**config.mk**
```make
export PLATFORM = asap7
export DESIGN_NAME = bus_datapath
export DESIGN_NICKNAME = d
export VERILOG_FILES = /design/src/rtl/bus_datapath.sv
export SDC_FILE = /design/constraint.sdc
export NUM_CORES = 1
export LEC_CHECK = 0
export ABC_CLOCK_PERIOD_IN_PS = 250
export BUFFER_PORTS_ARGS = -buffer_cell BUFx2_ASAP7_75t_R
export CAP_MARGIN = 20
export CORE_MARGIN = 1
export CORE_UTILIZATION = 30
export CORNER = BC
export DETAILED_ROUTE_END_ITERATION = 8
export PLACE_DENSITY = 0.61
export SLEW_MARGIN = 0
export SYNTH_ARGS = -nofsm -noshare
export SYNTH_HDL_FRONTEND = slang
export SYNTH_SLANG_ARGS = --single-unit
```
**constraint.sdc**
```tcl
# times in ps, capacitances in fF
create_clock -name clock -period 250 [get_ports clock]
set_input_delay 37.5 -clock clock [delete_from_list [all_inputs] [get_ports clock]]
set_output_delay 37.5 -clock clock [all_outputs]
set_load 5 [all_outputs]
```
**src/rtl/bus_datapath.sv**
```systemverilog
// Purpose : shared-bus datapath with an 8-entry register file, ALU operand latch A and
//           result register G. It executes one bus transfer per clock.
// Latency : bus and ALU paths are combinational. Loads land on the rising edge and show
//           on bus/dbg_data one cycle after the enables.
// Backpr. : none. The controller owns sequencing, and rout/ren are level-sampled each cycle.
//
// Ports   : clock, resetnot (async active-low), instruction[7:0] (bits [3:0] = immediate),
//           rout[15:0] one-hot bus driver select, ren[15:0] load enables, addxor (0 add, 1 xor),
//           dbg_sel/dbg_data debug read of R[dbg_sel], bus, carry, zero, bus_conflict,
//           conflict_err.
// Option  : define DATAPATH_CONFLICT_HOLD_EN to suppress every load on a conflicting cycle
//           and to latch the sticky conflict_err flag.
module bus_datapath #(
  parameter int WIDTH = 8
) (
  input  logic             clock,
  input  logic             resetnot,
  input  logic [7:0]       instruction,
  input  logic [15:0]      rout,
  input  logic [15:0]      ren,
  input  logic             addxor,
  input  logic [2:0]       dbg_sel,
  output logic [WIDTH-1:0] dbg_data,
  output logic [WIDTH-1:0] bus,
  output logic             carry,
  output logic             zero,
  output logic             bus_conflict,
  output logic             conflict_err
);

  logic [WIDTH-1:0] regs [8];
  logic [WIDTH-1:0] a_q;
  logic [WIDTH-1:0] g_q;
  logic [WIDTH-1:0] imm;
  logic [WIDTH-1:0] bus_v;
  logic [WIDTH:0]   sum;
  logic [WIDTH-1:0] alu;
  logic             alu_carry;
  logic             load_ok;

  // Reserved select/enable bits and the upper opcode bits are intentionally not decoded.
  logic unused_bits;
  assign unused_bits = ^{rout[15:10], ren[15:10], instruction[7:4]};

  assign imm = WIDTH'(instruction[3:0]);

  // The bus is a pure OR-mux. Several drivers at once give the OR of all of them.
  always_comb begin
    bus_v = '0;
    for (int i = 0; i < 8; i++) begin
      if (rout[i]) bus_v = bus_v | regs[i];
    end
    if (rout[8]) bus_v = bus_v | g_q;
    if (rout[9]) bus_v = bus_v | imm;
  end

  assign bus = bus_v;

  // More than one bit set in rout[9:0]: x & (x-1) clears the lowest set bit.
  assign bus_conflict = ((rout[9:0] & (rout[9:0] - 10'd1)) != 10'd0);

  assign sum       = {1'b0, a_q} + {1'b0, bus_v};
  assign alu       = addxor ? (a_q ^ bus_v) : sum[WIDTH-1:0];
  assign alu_carry = addxor ? 1'b0 : sum[WIDTH];

  assign dbg_data = regs[dbg_sel];

`ifdef DATAPATH_CONFLICT_HOLD_EN
  assign load_ok = !bus_conflict;

  always_ff @(posedge clock or negedge resetnot) begin
    if (!resetnot) begin
      conflict_err <= 1'b0;
    end else if (bus_conflict) begin
      conflict_err <= 1'b1;
    end
  end
`else
  assign load_ok      = 1'b1;
  assign conflict_err = 1'b0;
`endif

  always_ff @(posedge clock or negedge resetnot) begin
    if (!resetnot) begin
      for (int i = 0; i < 8; i++) regs[i] <= '0;
      a_q   <= '0;
      g_q   <= '0;
      carry <= 1'b0;
      zero  <= 1'b0;
    end else if (load_ok) begin
      for (int i = 0; i < 8; i++) begin
        // A register that drives the bus while loading keeps its old value. This also
        // holds when other sources are OR'd onto the bus in the same cycle.
        if (ren[i] && !rout[i]) regs[i] <= bus_v;
      end
      if (ren[8]) a_q <= bus_v;
      // G and the flags use the pre-edge A, even if A loads on the same edge.
      if (ren[9]) begin
        g_q   <= alu;
        carry <= alu_carry;
        zero  <= (alu == '0);
      end
    end
  end

endmodule

```
Word level (Yosys, flattened, before mapping)
Index checks and enable logic that the tools add are counted.
{"block": "totals", "regBits": 82, "in_bits": 46, "out_inout_bits": 20}
{"block": "classes", "addsub": 2, "magnitude_cmp": 1, "muxes": 15, "bitwise_logic": 12, "n_reduce_logical": 18}
{"cell": "8-bit two-way mux", "count": 13}
{"cell": "8-bit bitwise OR", "count": 8}
{"cell": "8-bit binary-select mux with 3-bit select", "count": 1}
{"cell": "10-bit AND", "count": 1}
{"cell": "10-bit nonzero test", "count": 1}
{"cell": "10-bit by 1-bit subtractor with 10-bit output, second input constant", "count": 1}
{"cell": "8-bit by 8-bit adder with 9-bit output", "count": 1}
{"cell": "1-bit logical AND", "count": 8}
{"cell": "1-bit zero test", "count": 8}
{"cell": "8-bit zero test", "count": 1}
{"cell": "8-bit by 4-bit bitwise OR with 8-bit output", "count": 1}
{"cell": "8-bit bitwise XOR", "count": 1}
{"cell": "4-bit >= comparator, second input constant", "count": 1}
{"cell": "3-bit NOT with 4-bit output", "count": 1}
{"cell": "1-bit two-way mux", "count": 1}

Logic depth before layout (Yosys ltp)
Gate-level depths: netlist of run 1.
{"block": "depth", "depth_word": 22, "depth_mapped": 10}

Least setup slack after synthesis of run 1
No wires, ideal clock.
{"block": "synth_path", "path_kind": "register to register", "from": "register regs[17] (netlist name)", "to": "register carry", "arrival_time_ps": 267.2, "required_time_ps": 244.1, "slack_ps": -23.2, "stages_incl_launch_ff": 11, "path_buffers": 1, "period_less_slack_ps": 273.2, "path_cell_list": "DFFASRHQNx1 -> INVx1 -> AO22x1 -> OR5x1 -> BUFx3 -> OA211x2 -> OR3x2 -> AO21x2 -> AO221x1 -> AO221x1 -> OA211x2"}
{"block": "synth_between", "elab_chain_len": 12}
{"element": "start, declared", "line": "31", "rtl": "logic [WIDTH-1:0] regs [8];"}
{"element": "start signal, assigned by index", "line": "94", "rtl": "if (ren[i] && !rout[i]) regs[i] <= bus_v;"}
{"element": "8-bit bitwise OR *", "line": "51", "rtl": "if (rout[i]) bus_v = bus_v | regs[i];"}
{"element": "8-bit two-way mux *", "line": "51"}
{"element": "8-bit bitwise OR", "line": "51"}
{"element": "8-bit two-way mux *", "line": "51"}
{"element": "8-bit bitwise OR", "line": "51"}
{"element": "8-bit two-way mux *", "line": "51"}
{"element": "8-bit bitwise OR", "line": "53", "rtl": "if (rout[8]) bus_v = bus_v | g_q;"}
{"element": "8-bit two-way mux *", "line": "53"}
{"element": "8-bit by 4-bit bitwise OR with 8-bit output", "line": "54", "rtl": "if (rout[9]) bus_v = bus_v | imm;"}
{"element": "8-bit two-way mux *", "line": "54"}
{"element": "8-bit by 8-bit adder with 9-bit output *", "line": "62", "rtl": "assign sum = {1'b0, a_q} + {1'b0, bus_v};"}
{"element": "1-bit two-way mux *", "line": "64", "rtl": "assign alu_carry = addxor ? 1'b0 : sum[WIDTH];"}
{"element": "end signal, assigned", "line": "100", "rtl": "carry <= alu_carry;"}
{"element": "end, declared", "line": "25", "rtl": "output logic carry,"}
Every way passes the cells marked *; elsewhere a longest branch is shown, timed or not.
A chain may end at the register's enable or synchronous reset.

Worst setup path after layout of run 1
{"block": "layout_path", "from": "register regs[41] (netlist name)", "to": "register zero"}
{"block": "layout_between", "elab_chain_len": 19, "elab_cells_between_ends": 20}
{"element": "8-bit bitwise OR *", "line": "51"}
{"element": "8-bit two-way mux *", "line": "51"}
{"element": "8-bit bitwise OR", "line": "51"}
{"element": "8-bit two-way mux *", "line": "51"}
{"element": "8-bit bitwise OR", "line": "51"}
{"element": "8-bit two-way mux *", "line": "51"}
{"element": "8-bit bitwise OR", "line": "51"}
{"element": "8-bit two-way mux *", "line": "51"}
{"element": "[3 not listed]"}
{"element": "8-bit two-way mux *", "line": "51"}
{"element": "8-bit bitwise OR", "line": "53"}
{"element": "8-bit two-way mux *", "line": "53"}
{"element": "8-bit by 4-bit bitwise OR with 8-bit output", "line": "54"}
{"element": "8-bit two-way mux *", "line": "54"}
{"element": "8-bit by 8-bit adder with 9-bit output / 8-bit bitwise XOR (equally long branches)", "line": "62, 63"}
{"element": "8-bit two-way mux *", "line": "63", "rtl": "assign alu = addxor ? (a_q ^ bus_v) : sum[WIDTH-1:0];"}
{"element": "8-bit zero test *", "line": "101", "rtl": "zero <= (alu == '0);"}
{"element": "end signal, assigned", "line": "101"}
{"element": "end, declared", "line": "26", "rtl": "output logic zero,"}
Marked as above.

==> results.ini, run 1 <==
[pwr]
p_comb_share_pct = 21.4
power.share.clock_pct = 32.7
ir_drop_uv = 3190
internal-power_mw = 0.614
p_sw_mw = 0.321
pwr-share-seq_pct = 45.9
switching_share_pct = 34.3
p_leak_nw = 70.8
cellPowerDensity_nw_per_um2 = 9090
total_power_mw = 0.935

[final_layout]
nNetsFinal = 899
drive_gt1_share_pct = 44.4
antenna_cells = 0
syn_to_final_growth_pct = 29.8
fillCellCount = 1329

[worst_setup_path]
end_kind = flop
path_cells = INVx2, AO22x1, OR5x1, OA211x2, OR4x1, AO32x1, AO22x1, XNOR2x2, AO32x1
slowest_delay_ps = 48
crit_type = reg -> reg
path_max_fanout = 3
slowest_stage = DFFASRHQNx1
cp.required_ps = 288
arrival_ps = 309
start_kind = flop
r2r_slack_ps = -21

[outcome]
violations = negative setup slack
status = finished, violations left

[global_route]
grt_pass1_vias = 5822
grt-ovfl-total = 0
grt_max_degree = 39
grt_pass1_wl_mm = 3.39
grt_usage_pct = 8.27

[detailed_routing]
vias = 6748
drt_iter0_markers = 147
post-route-drc-count = 0
antenna_left = 0
m4_length_um = 271
dr.pass1.iters = 4
detail_route.wl_per_cell_um = 2.37
m3_length_mm = 1.10
vias_per_cell = 6.91
m2_length_um = 877
routed_wl_mm = 2.32

[yosys]
netlist_area_um2 = 79.2
synth-simple-area-share_pct = 12.2
synth-seq-cells = 82
synth_fa_ha_area_share_pct = 0.829
ys.flop_type = DFFASRHQNx1
synth.distinct_cells = 37
synthXorXnorAreaFrac_pct = 2.23
yosysWarnings = 1
synth_comb_area_leader = compound AO/OA/AOI/OAI gates
synth-compound-area-share_pct = 36.2
async_reset_ff_share_pct = 100
synth_area_leaders = DFFASRHQNx1 39%, OA21x2 12%, AO21x1 9.5%
avgSynthCellArea_um2 = 0.130
synthCells = 610
synth.top_cell.area_share_pct = 39.3
ys_seq_area_share_pct = 39.3
synth_area_leader_cell = DFFASRHQNx1

[place]
routabilityCongestion = 0.581
place_ws_ps = -29.0
dp_hpwl_mm = 1.73
portBuffers = 48

[timing]
tns_ps = -92.9
period_needed_ps = 271
post-route-period-util_pct = 108
finalSetupViolations = 9
grt_setup_unrepaired = true
fmax_mhz = 3690
finalHoldViolations = 0
setup_slack_ps = -20.9
relSlewSlack_pct = 69.7
skew_ps = 5.21
worst_slew_pin_slew_ps = 96.8
drv_slew = 0

[floorplan]
pin_count = 66
die_h_um = 18.2
start_util_pct = 30.7
die_w_um = 18.2
fp-row-count = 59
die-area_um2 = 333
core_area_um2 = 258

[cts]
clk_path_buf_depth = 2
htreeDepth = 3
cts_root_buffer = BUFx4
tritoncts = built
clock-sinks = 82
clkSlewWorstSetupHoldPaths_ps = 23
clk_latency_ps = 51
numCtsBuffers = 9

[worst_hold_path]
hold_class = in -> reg

[flow_run]
cap_viol_max_count = 0

[flip-flops by register name, summed over array words and instances, names as in the netlist]
name / flops
a_q: 8
regs: 64
zero: 1
carry: 1
g_q: 8
[through the flow]
stage | instances | hold WS, ps | cell area [µm²] | utilization [%]
4_1_cts | 972 | 4.03 | 102 | 39.5
3_5_place_dp | 929 | 47.1 | 96.8 | 37.5
3_3_place_gp | 929 | 47.5 | 96.8 | 37.5
6_report | 976 | 4.99 | 103 | 39.8
5_1_grt | 976 | 3.62 | 103 | 39.8
2_1_floorplan | 691 | 20.6 | 82.8 | -
[per-layer routing]
metal / up-vias / part of all wire, % / track usage, %
M1: 2508 / - / -
M2: 3722 / 38 / 20.5
M3: 460 / 47 / 16.0
M4: 55 / 12 / 1.90
M5: 3 / 2.7 / 1.93
M6: 0 / 0.22 / 0
M7: - / 0 / 0
[layout make-up]
class	instances	area, µm²	area share (%)
Timing Repair Buffer	189	17.8	17.3
Tap cell	118	3.44	3.35
Clock inverter	7	0.612	0.596
Multi-Input combinational cell	389	41.0	39.8
Tie cell	83	3.63	3.53
Clock buffer	9	0.919	0.893
Inverter	99	4.42	4.30
Sequential cell	82	31.1	30.2
[critical path, delay by kind of cell (launching register included)]
| kind | cells | cell delay, ps |
|---|---|---|
| simple gates | 2 | 64 |
| buf+inv | 1 | 9 |
| compound gates | 5 | 113 |
| xor+xnor | 1 | 22 |
| flops | 1 | 48 |
[synthesized netlist by cell type, types with 7 or more instances]
library cell / count
BUFx2: 30
INVx1: 99
OA211x2: 28
AO21x1: 86
XNOR2x2: 10
BUFx3: 7
DFFASRHQNx1: 82
OR3x1: 20
NOR2x1: 14
AO22x1: 31
AND2x2: 7
OR2x2: 7
OA21x2: 93
NAND2x1: 42
[final timing paths]
check | startpoint | to | cells after the start
max | regs[41]$_DFFE_PN0P_ | zero$_DFFE_PN0P_ | 9
max in group asynchronous | resetnot | regs[63]$_DFFE_PN0P_ | 3
min | ren[8] | a_q[3]$_DFFE_PN0P_ | 2
max reg2reg | regs[41]$_DFFE_PN0P_ | zero$_DFFE_PN0P_ | 9
min reg2reg | zero$_DFFE_PN0P_ | zero$_DFFE_PN0P_ | 2
min in group asynchronous | resetnot | regs[11]$_DFFE_PN0P_ | 2
[power by group through the flow]
stage               Combinational, mW  Sequential, mW  Clock [mW]
floorplan                       0.132           0.442           0
global placement                0.188           0.443           0
detailed placement              0.188           0.443           0
CTS                             0.195           0.429       0.308
global route                    0.208           0.430       0.321
finish                          0.200           0.429       0.305
[cells by family (layout without fill, tap and decap cells)]
kind of cell / Yosys count / in the layout
AOI/OAI and AO/OA: 266 / 266
xor gates and xnor gates: 11 / 11
adders and majority gates: 5 / 5
buffers and inverters: 137 / 304
DFF: 82 / 82
other: 2 / 83
and+or+nand+nor: 107 / 107
[layout by cell type, fill, tap and decap left out, types with 5 or more instances in the layout]
cell	netlist	routed
BUFx3	7	127
BUFx6f	1	26
OR3x1	20	18
TIEHIx1	1	82
OA211x2	28	28
INVx1	99	94
AND2x2	7	6
XNOR2x2	10	10
AO21x1	86	86
NAND2x1	42	42
BUFx2	30	34
DFFASRHQNx1	82	82
MAJx2	5	5
OR4x1	5	5
OA21x2	93	93
NOR2x1	14	13
AO22x1	31	27
OR2x2	7	7
AOI21x1	5	5
AND3x1	5	5
BUFx4	0	9
[timing repair]
item,4_1_cts,5_1_grt
endpoints found under the hold margin,6,0
hold buffers,1,0
setup buffers,26,11
endpoints found under the setup margin,15,19
resized for setup,46,26
pin swaps,20,20
Note: power is estimated with default switching activity, not from simulation.
==> run 2, diff against run 1 <==
CORE_ASPECT_RATIO = 0.7   (was default)
==> run 2 against run 1 <==
Compared with the run above:
- the flow still finishes with violations (negative setup slack)
- clock power hardly changed
- cell count is 2.0% lower
- design area is 1.1% lower
- combinational power hardly changed
- count of clock-buffer cells in the layout is 3 higher
- via count is 3.2% higher
- sequential share of layout area is 0.34 points higher
- routed wire length is 4.9% higher
- worst hold slack worse by 3.4 ps
==> results.ini, run 2 (synthesized netlist as in run 1, its figures left out) <==
[final_layout]
final_common_cell = BUFx3
fillCellCount = 1286  ; -3.2%
largest_reg_flops = 64  ; unchanged
nNetsFinal = 897  ; -0.22%
layout_common_cells = 129 x BUFx3, 95 x INVx1, 93 x OA21x2
syn_to_final_growth_pct = 28.4
multi_input_area_um2 = 40.9  ; about the same
drive_gt1_share_pct = 44.4  ; about the same
largest-register = regs
antenna_cells = 0  ; unchanged
register_area_um2 = 31.1  ; unchanged
reg_top3 = regs: 64 flops, a_q: 8 flops, g_q: 8 flops

[global_route]
busiest_layer = M2
gr-usage-m4_pct = 3.21  ; +1.3 points
use_m2_pct = 23.6  ; +3.0 points
grt_pass1_wl_mm = 3.51  ; +3.5%
use_m3_pct = 14.7  ; -1.3 points
grt_max_degree = 36  ; -7.7%
grt_usage_pct = 8.73  ; +0.47 points
grt_pass1_vias = 5857  ; +0.60%
grt-ovfl-total = 0  ; unchanged

[detailed_routing]
dr.pass1.iters = 4  ; unchanged
detail_route.wl_per_cell_um = 2.54  ; +7.1%
antenna_left = 0  ; unchanged
vias_per_cell = 7.28  ; +5.3%
post-route-drc-count = 0  ; unchanged
vias = 6962  ; +3.2%
drt_iter0_markers = 226  ; +54%
routed_wl_mm = 2.43  ; +4.9%

[worst_setup_path]
critical_path.most_common_cell = AO32x1
crit_type = reg -> reg
r2r-start = regs[49]$_DFFE_PN0P_
r2r_slack_ps = -26  ; -5 ps
arrival_ps = 312  ; +3 ps
end_kind = flop
slowest_delay_ps = 47  ; about the same
slowest_stage = DFFASRHQNx1
path_max_fanout = 3  ; unchanged
worstRegToRegCells = 9  ; unchanged
worst_r2r_endpoint = zero$_DFFE_PN0P_
path_cells = INVx2, AO22x2, OR5x1, OA211x2, OR4x1, AO32x1, AO22x1, XNOR2x2, AO32x1
start_kind = flop
cp.required_ps = 286  ; -2 ps

[timing]
finalSetupViolations = 11  ; +2
setup_slack_ps = -26.0  ; -5.11 ps
fmax_mhz = 3620  ; -1.9%
grt_setup_unrepaired = true
post-route-period-util_pct = 110  ; +2.0 points
drv_slew = 0  ; unchanged
worst_slew_pin_slew_ps = 97.8  ; +1.00 ps
period_needed_ps = 276  ; +5.11 ps
finalHoldViolations = 0  ; unchanged
relSlewSlack_pct = 69.4  ; -0.31 points
skew_ps = 3.17  ; -2.03 ps

[flow_run]
cap_viol_max_count = 0  ; unchanged

[floorplan]
die_h_um = 15.6  ; -15%
fp-row-count = 50  ; -15%
start_util_pct = 30.3  ; -0.43 points
die-area_um2 = 334  ; +0.32%
die_w_um = 21.4  ; +17%
pin_count = 66  ; unchanged
core_area_um2 = 262  ; +1.4%

[place]
portBuffers = 48  ; unchanged
routabilityCongestion = 0.624  ; +7.5%
place_ws_ps = -29.6  ; -0.645 ps
dp_hpwl_mm = 1.79  ; +4.0%

[worst_hold_path]
hold_class = in -> async

[cts]
clkSlewWorstSetupHoldPaths_ps = 20  ; -3 ps
cts_root_buffer = BUFx4
tritoncts = built
htreeDepth = 3  ; unchanged
numCtsBuffers = 9  ; unchanged
clock-sinks = 82  ; unchanged
clk_latency_ps = 49  ; -2 ps
clk_path_buf_depth = 2  ; unchanged

[pwr]
p_leak_nw = 69.5  ; -1.8%
ir_drop_uv = 3150  ; -1.3%
total_power_mw = 0.935  ; about the same
cellPowerDensity_nw_per_um2 = 9190  ; +1.1%

[outcome]
status = finished, violations left
violations = negative setup slack

## run 2: cell count changes in the layout (fill, tap and decap cells not counted), moves of 2 or more
cell	change
BUFx2	+3
BUFx3	+2
INVx5	-3
OR4x1	-2
OR4x2	+2
BUFx6f	-4
## run 2: cell type report
class	instances	share of cell area (%)
multi-input cells	389	40.2
flip-flops and latches	82	30.6
repair buffers	187	16.9
inverters	99	4.33
tie cells	83	3.57
well taps	100	2.87
clock buffers	12	1.22
clock inverters	4	0.315
## run 2: routing by layer
layer / wire [µm] / part of all wire (%)
M7: 0 / 0
M3: 1020 / 42
M4: 360 / 15
M5: 50 / 2.1
M6: 2 / 0.082
M2: 993 / 41
## run 2: where the power goes
group	total, mW	internal [mW]	switching, mW
Clock	0.304	0.123	0.181
Sequential	0.430	0.425	0.00425
Combinational	0.201	0.0824	0.119
## run 2: how the worst max path moves through the flow
| stage | start | endpoint | slack, ps | depth (start not counted) |
|---|---|---|---|---|
| finish | regs[49]$_DFFE_PN0P_ | zero$_DFFE_PN0P_ | -26 | 9 |
| global route | regs[49]$_DFFE_PN0P_ | zero$_DFFE_PN0P_ | -31 | 9 |
| CTS | regs[49]$_DFFE_PN0P_ | zero$_DFFE_PN0P_ | -26 | 9 |
| detailed placement | rout[8] | zero$_DFFE_PN0P_ | -30 | 9 |
| global placement | rout[8] | zero$_DFFE_PN0P_ | -30 | 9 |
| floorplan | regs[49]$_DFFE_PN0P_ | zero$_DFFE_PN0P_ | -19 | 10 |
## run 2: worst max-delay path: cells and delay by family, from the launching register on
family	cells	cell delay (ps)
AOI/OAI and AO/OA	5	114
and+or+nand+nor	2	67
xor gates and xnor gates	1	22
buffers and inverters	1	10
DFF	1	47
## run 2: per-stage QoR
step           instance area [µm²]  util, %  cells  setup TNS [ps]  hold slack, ps
2_1_floorplan                 82.8        -    691           -53.8            20.6
3_3_place_gp                  96.2     36.8    911            -137            38.0
3_5_place_dp                  96.2     36.8    911            -142            39.2
4_1_cts                        101     38.5    950            -117            2.01
5_1_grt                        102     38.9    956            -185            1.39
6_report                       102     38.9    956            -110            1.56
## run 2: repair_timing
action,in CTS,in global routing
setup endpoints to repair,16,18
setup buffers,23,9
hold buffers,0,0
resized for setup,43,16
pin swaps,22,16
==> run 3, diff against run 2 <==
PLACE_DENSITY = 0.52   (was 0.61)
==> run 3 against run 2 <==
Compared with the run above:
- the run still ends with negative setup slack unresolved
- non-clock buffer count is 2 higher
- sequential power hardly changed
- cell count is 0.21% higher
- largest power group unchanged
- via count is 1.4% lower
==> results.ini, run 3 (synthesized netlist as in run 1, its figures left out) <==
[outcome]
status = finished, violations left
violations = negative setup slack

[pwr]
switching_share_pct = 33.3  ; +0.78 points
ir_drop_uv = 3280  ; +4.3%
pwr-share-seq_pct = 45.2  ; -0.8 points
p_leak_nw = 70.9  ; +2.0%
cellPowerDensity_nw_per_um2 = 9290  ; +1.1%
internal-power_mw = 0.634  ; +0.47%
p_sw_mw = 0.316  ; +4.1%
p_comb_share_pct = 21.0  ; -0.5 points
power.share.clock_pct = 33.9  ; +1.4 points
total_power_mw = 0.950  ; +1.7%

[worst_setup_path]
slowest_stage = DFFASRHQNx1
worstRegToRegCells = 9  ; unchanged
crit_type = reg -> reg
r2r_slack_ps = -25  ; about the same
cp.required_ps = 288  ; +2 ps
end_kind = flop
path_max_fanout = 3  ; unchanged
r2r-start = regs[49]$_DFFE_PN0P_
arrival_ps = 312  ; about the same
critPathCapture = zero$_DFFE_PN0P_
worst_r2r_endpoint = zero$_DFFE_PN0P_
slowest_delay_ps = 46  ; -2 ps
start_kind = flop
critical_path.startpoint = regs[49]$_DFFE_PN0P_
path_cells = INVx1, AO22x1, OR5x1, OA211x2, OR4x1, AO32x1, AO22x1, XNOR2x2, AO32x1

[cts]
clk_path_buf_depth = 2  ; unchanged
cts_root_buffer = BUFx4
htreeDepth = 3  ; unchanged
clk_latency_ps = 51  ; +2 ps
tritoncts = built
clock-sinks = 82  ; unchanged
numCtsBuffers = 9  ; unchanged
clkSlewWorstSetupHoldPaths_ps = 24  ; +4 ps

[detailed_routing]
routed_wl_mm = 2.47  ; +1.7%
vias_per_cell = 7.16  ; -1.6%
post-route-drc-count = 0  ; unchanged
antenna_left = 0  ; unchanged
detail_route.wl_per_cell_um = 2.58  ; +1.5%
dr.pass1.iters = 4  ; unchanged
drt_iter0_markers = 174  ; -23%
vias = 6862  ; -1.4%

[timing]
setup_slack_ps = -24.5  ; +1.45 ps
post-route-period-util_pct = 110  ; -0.58 points
worst_slew_pin_slew_ps = 97.3  ; -0.496 ps
holdWs_ps = 3.95  ; +2.39 ps
drv_slew = 0  ; unchanged
fmax_mhz = 3640  ; +0.53%
relSlewSlack_pct = 69.6  ; +0.15 points
finalHoldViolations = 0  ; unchanged
finalSetupViolations = 10  ; -1
period_needed_ps = 275  ; -1.45 ps
skew_ps = 4.59  ; +1.41 ps
grt_setup_unrepaired = true

[floorplan]
start_util_pct = 30.3  ; unchanged
fp-row-count = 50  ; unchanged
die_w_um = 21.4  ; unchanged
die-area_um2 = 334  ; unchanged
core_area_um2 = 262  ; unchanged
pin_count = 66  ; unchanged
die_h_um = 15.6  ; unchanged

[global_route]
grt_pass1_wl_mm = 3.55  ; +1.1%
grt_usage_pct = 9.00  ; +0.27 points
grt_pass1_vias = 5766  ; -1.6%
grt_max_degree = 47  ; +31%
grt-ovfl-total = 0  ; unchanged

[final_layout]
final_common_cell = BUFx3
reg_top3 = regs: 64 flops, a_q: 8 flops, g_q: 8 flops
layout_common_cells = 126 x BUFx3, 95 x INVx1, 93 x OA21x2
antenna_cells = 0  ; unchanged
syn_to_final_growth_pct = 29.2
nNetsFinal = 899  ; +0.22%
drive_gt1_share_pct = 43.9  ; -0.45 points
largest-register = regs
largest_reg_flops = 64  ; unchanged

[place]
portBuffers = 48  ; unchanged
routabilityCongestion = 0.590  ; -5.5%
dp_hpwl_mm = 1.85  ; +3.1%

[flow_run]
cap_viol_max_count = 0  ; unchanged

[worst_hold_path]
hold_class = in -> reg

-- run 3: changes by cell type in the layout (fill, tap and decap cells not counted), moves of 2 or more --
cell    previous run  this run
AO22x1            26        29
AO22x2             5         2
BUFx3            129       126
BUFx6f            22        26
INVx3              3         5
OR4x1              3         5
OR4x2              2         0
-- run 3: metal layers --
metal	global-route usage [%]	vias to the layer above	routed length, µm
M6	0	0	0
M3	15.7	419	1080
M4	3.23	55	264
M5	1.68	0	53
M2	23.7	3880	1070
M7	0	-	0
M1	-	2508	-
-- run 3: per-stage QoR --
step                utilization [%]  area (µm²)  instances  setup slack, ps  setup TNS, ps
global placement               36.8        96.2        911            -29.7           -148
CTS                            38.7         101        951            -21.0           -100
finish                         39.1         102        958            -24.5           -111
detailed placement             36.8        96.2        911            -31.4           -158
floorplan                         -        82.8        691            -18.7          -53.8
global route                   39.1         102        958            -26.9           -167
-- run 3: repair_timing --
item,4_1_cts,5_1_grt
pin swaps,18,17
setup buffers,24,9
endpoints found under the hold margin,15,1
endpoints found under the setup margin,15,19
hold buffers,1,1
resized for setup,51,15
-- run 3: power by group through the flow --
stage / clock network [mW] / registers (mW) / logic (mW)
floorplan: 0 / 0.442 / 0.132
global placement: 0 / 0.443 / 0.189
detailed placement: 0 / 0.443 / 0.189
CTS: 0.325 / 0.430 / 0.195
global route: 0.339 / 0.430 / 0.207
finish: 0.322 / 0.429 / 0.199
-- run 3: worst min path at each step --
stage | cells past startpoint | slack (ps) | startpoint | endpoint
2_1_floorplan | 0 | 21 | resetnot | a_q[0]$_DFFE_PN0P_
3_3_place_gp | 1 | 45 | resetnot | regs[22]$_DFFE_PN0P_
3_5_place_dp | 1 | 45 | resetnot | regs[22]$_DFFE_PN0P_
4_1_cts | 2 | 2 | resetnot | regs[22]$_DFFE_PN0P_
5_1_grt | 2 | 0.4 | ren[8] | a_q[0]$_DFFE_PN0P_
6_report | 2 | 4 | ren[8] | a_q[0]$_DFFE_PN0P_
-- run 3: cell type report --
cell class | count | area, µm²
multi-input cells | 389 | 40.9
repair buffers | 189 | 17.7
fillers | 1372 | 159
tie cells | 83 | 3.63
well taps | 100 | 2.92
inverters | 99 | 4.40
flip-flops and latches | 82 | 31.1
clock inverters | 6 | 0.481
clock buffers | 10 | 1.15
-- run 3: critical path: cells and delay by family (launching register included) --
kind	cells	cell delay, ps
buffers and inverters	1	10
flip-flops	1	46
AND/OR/NAND/NOR	2	65
XOR/XNOR	1	22
AO/OA/AOI/OAI	5	116
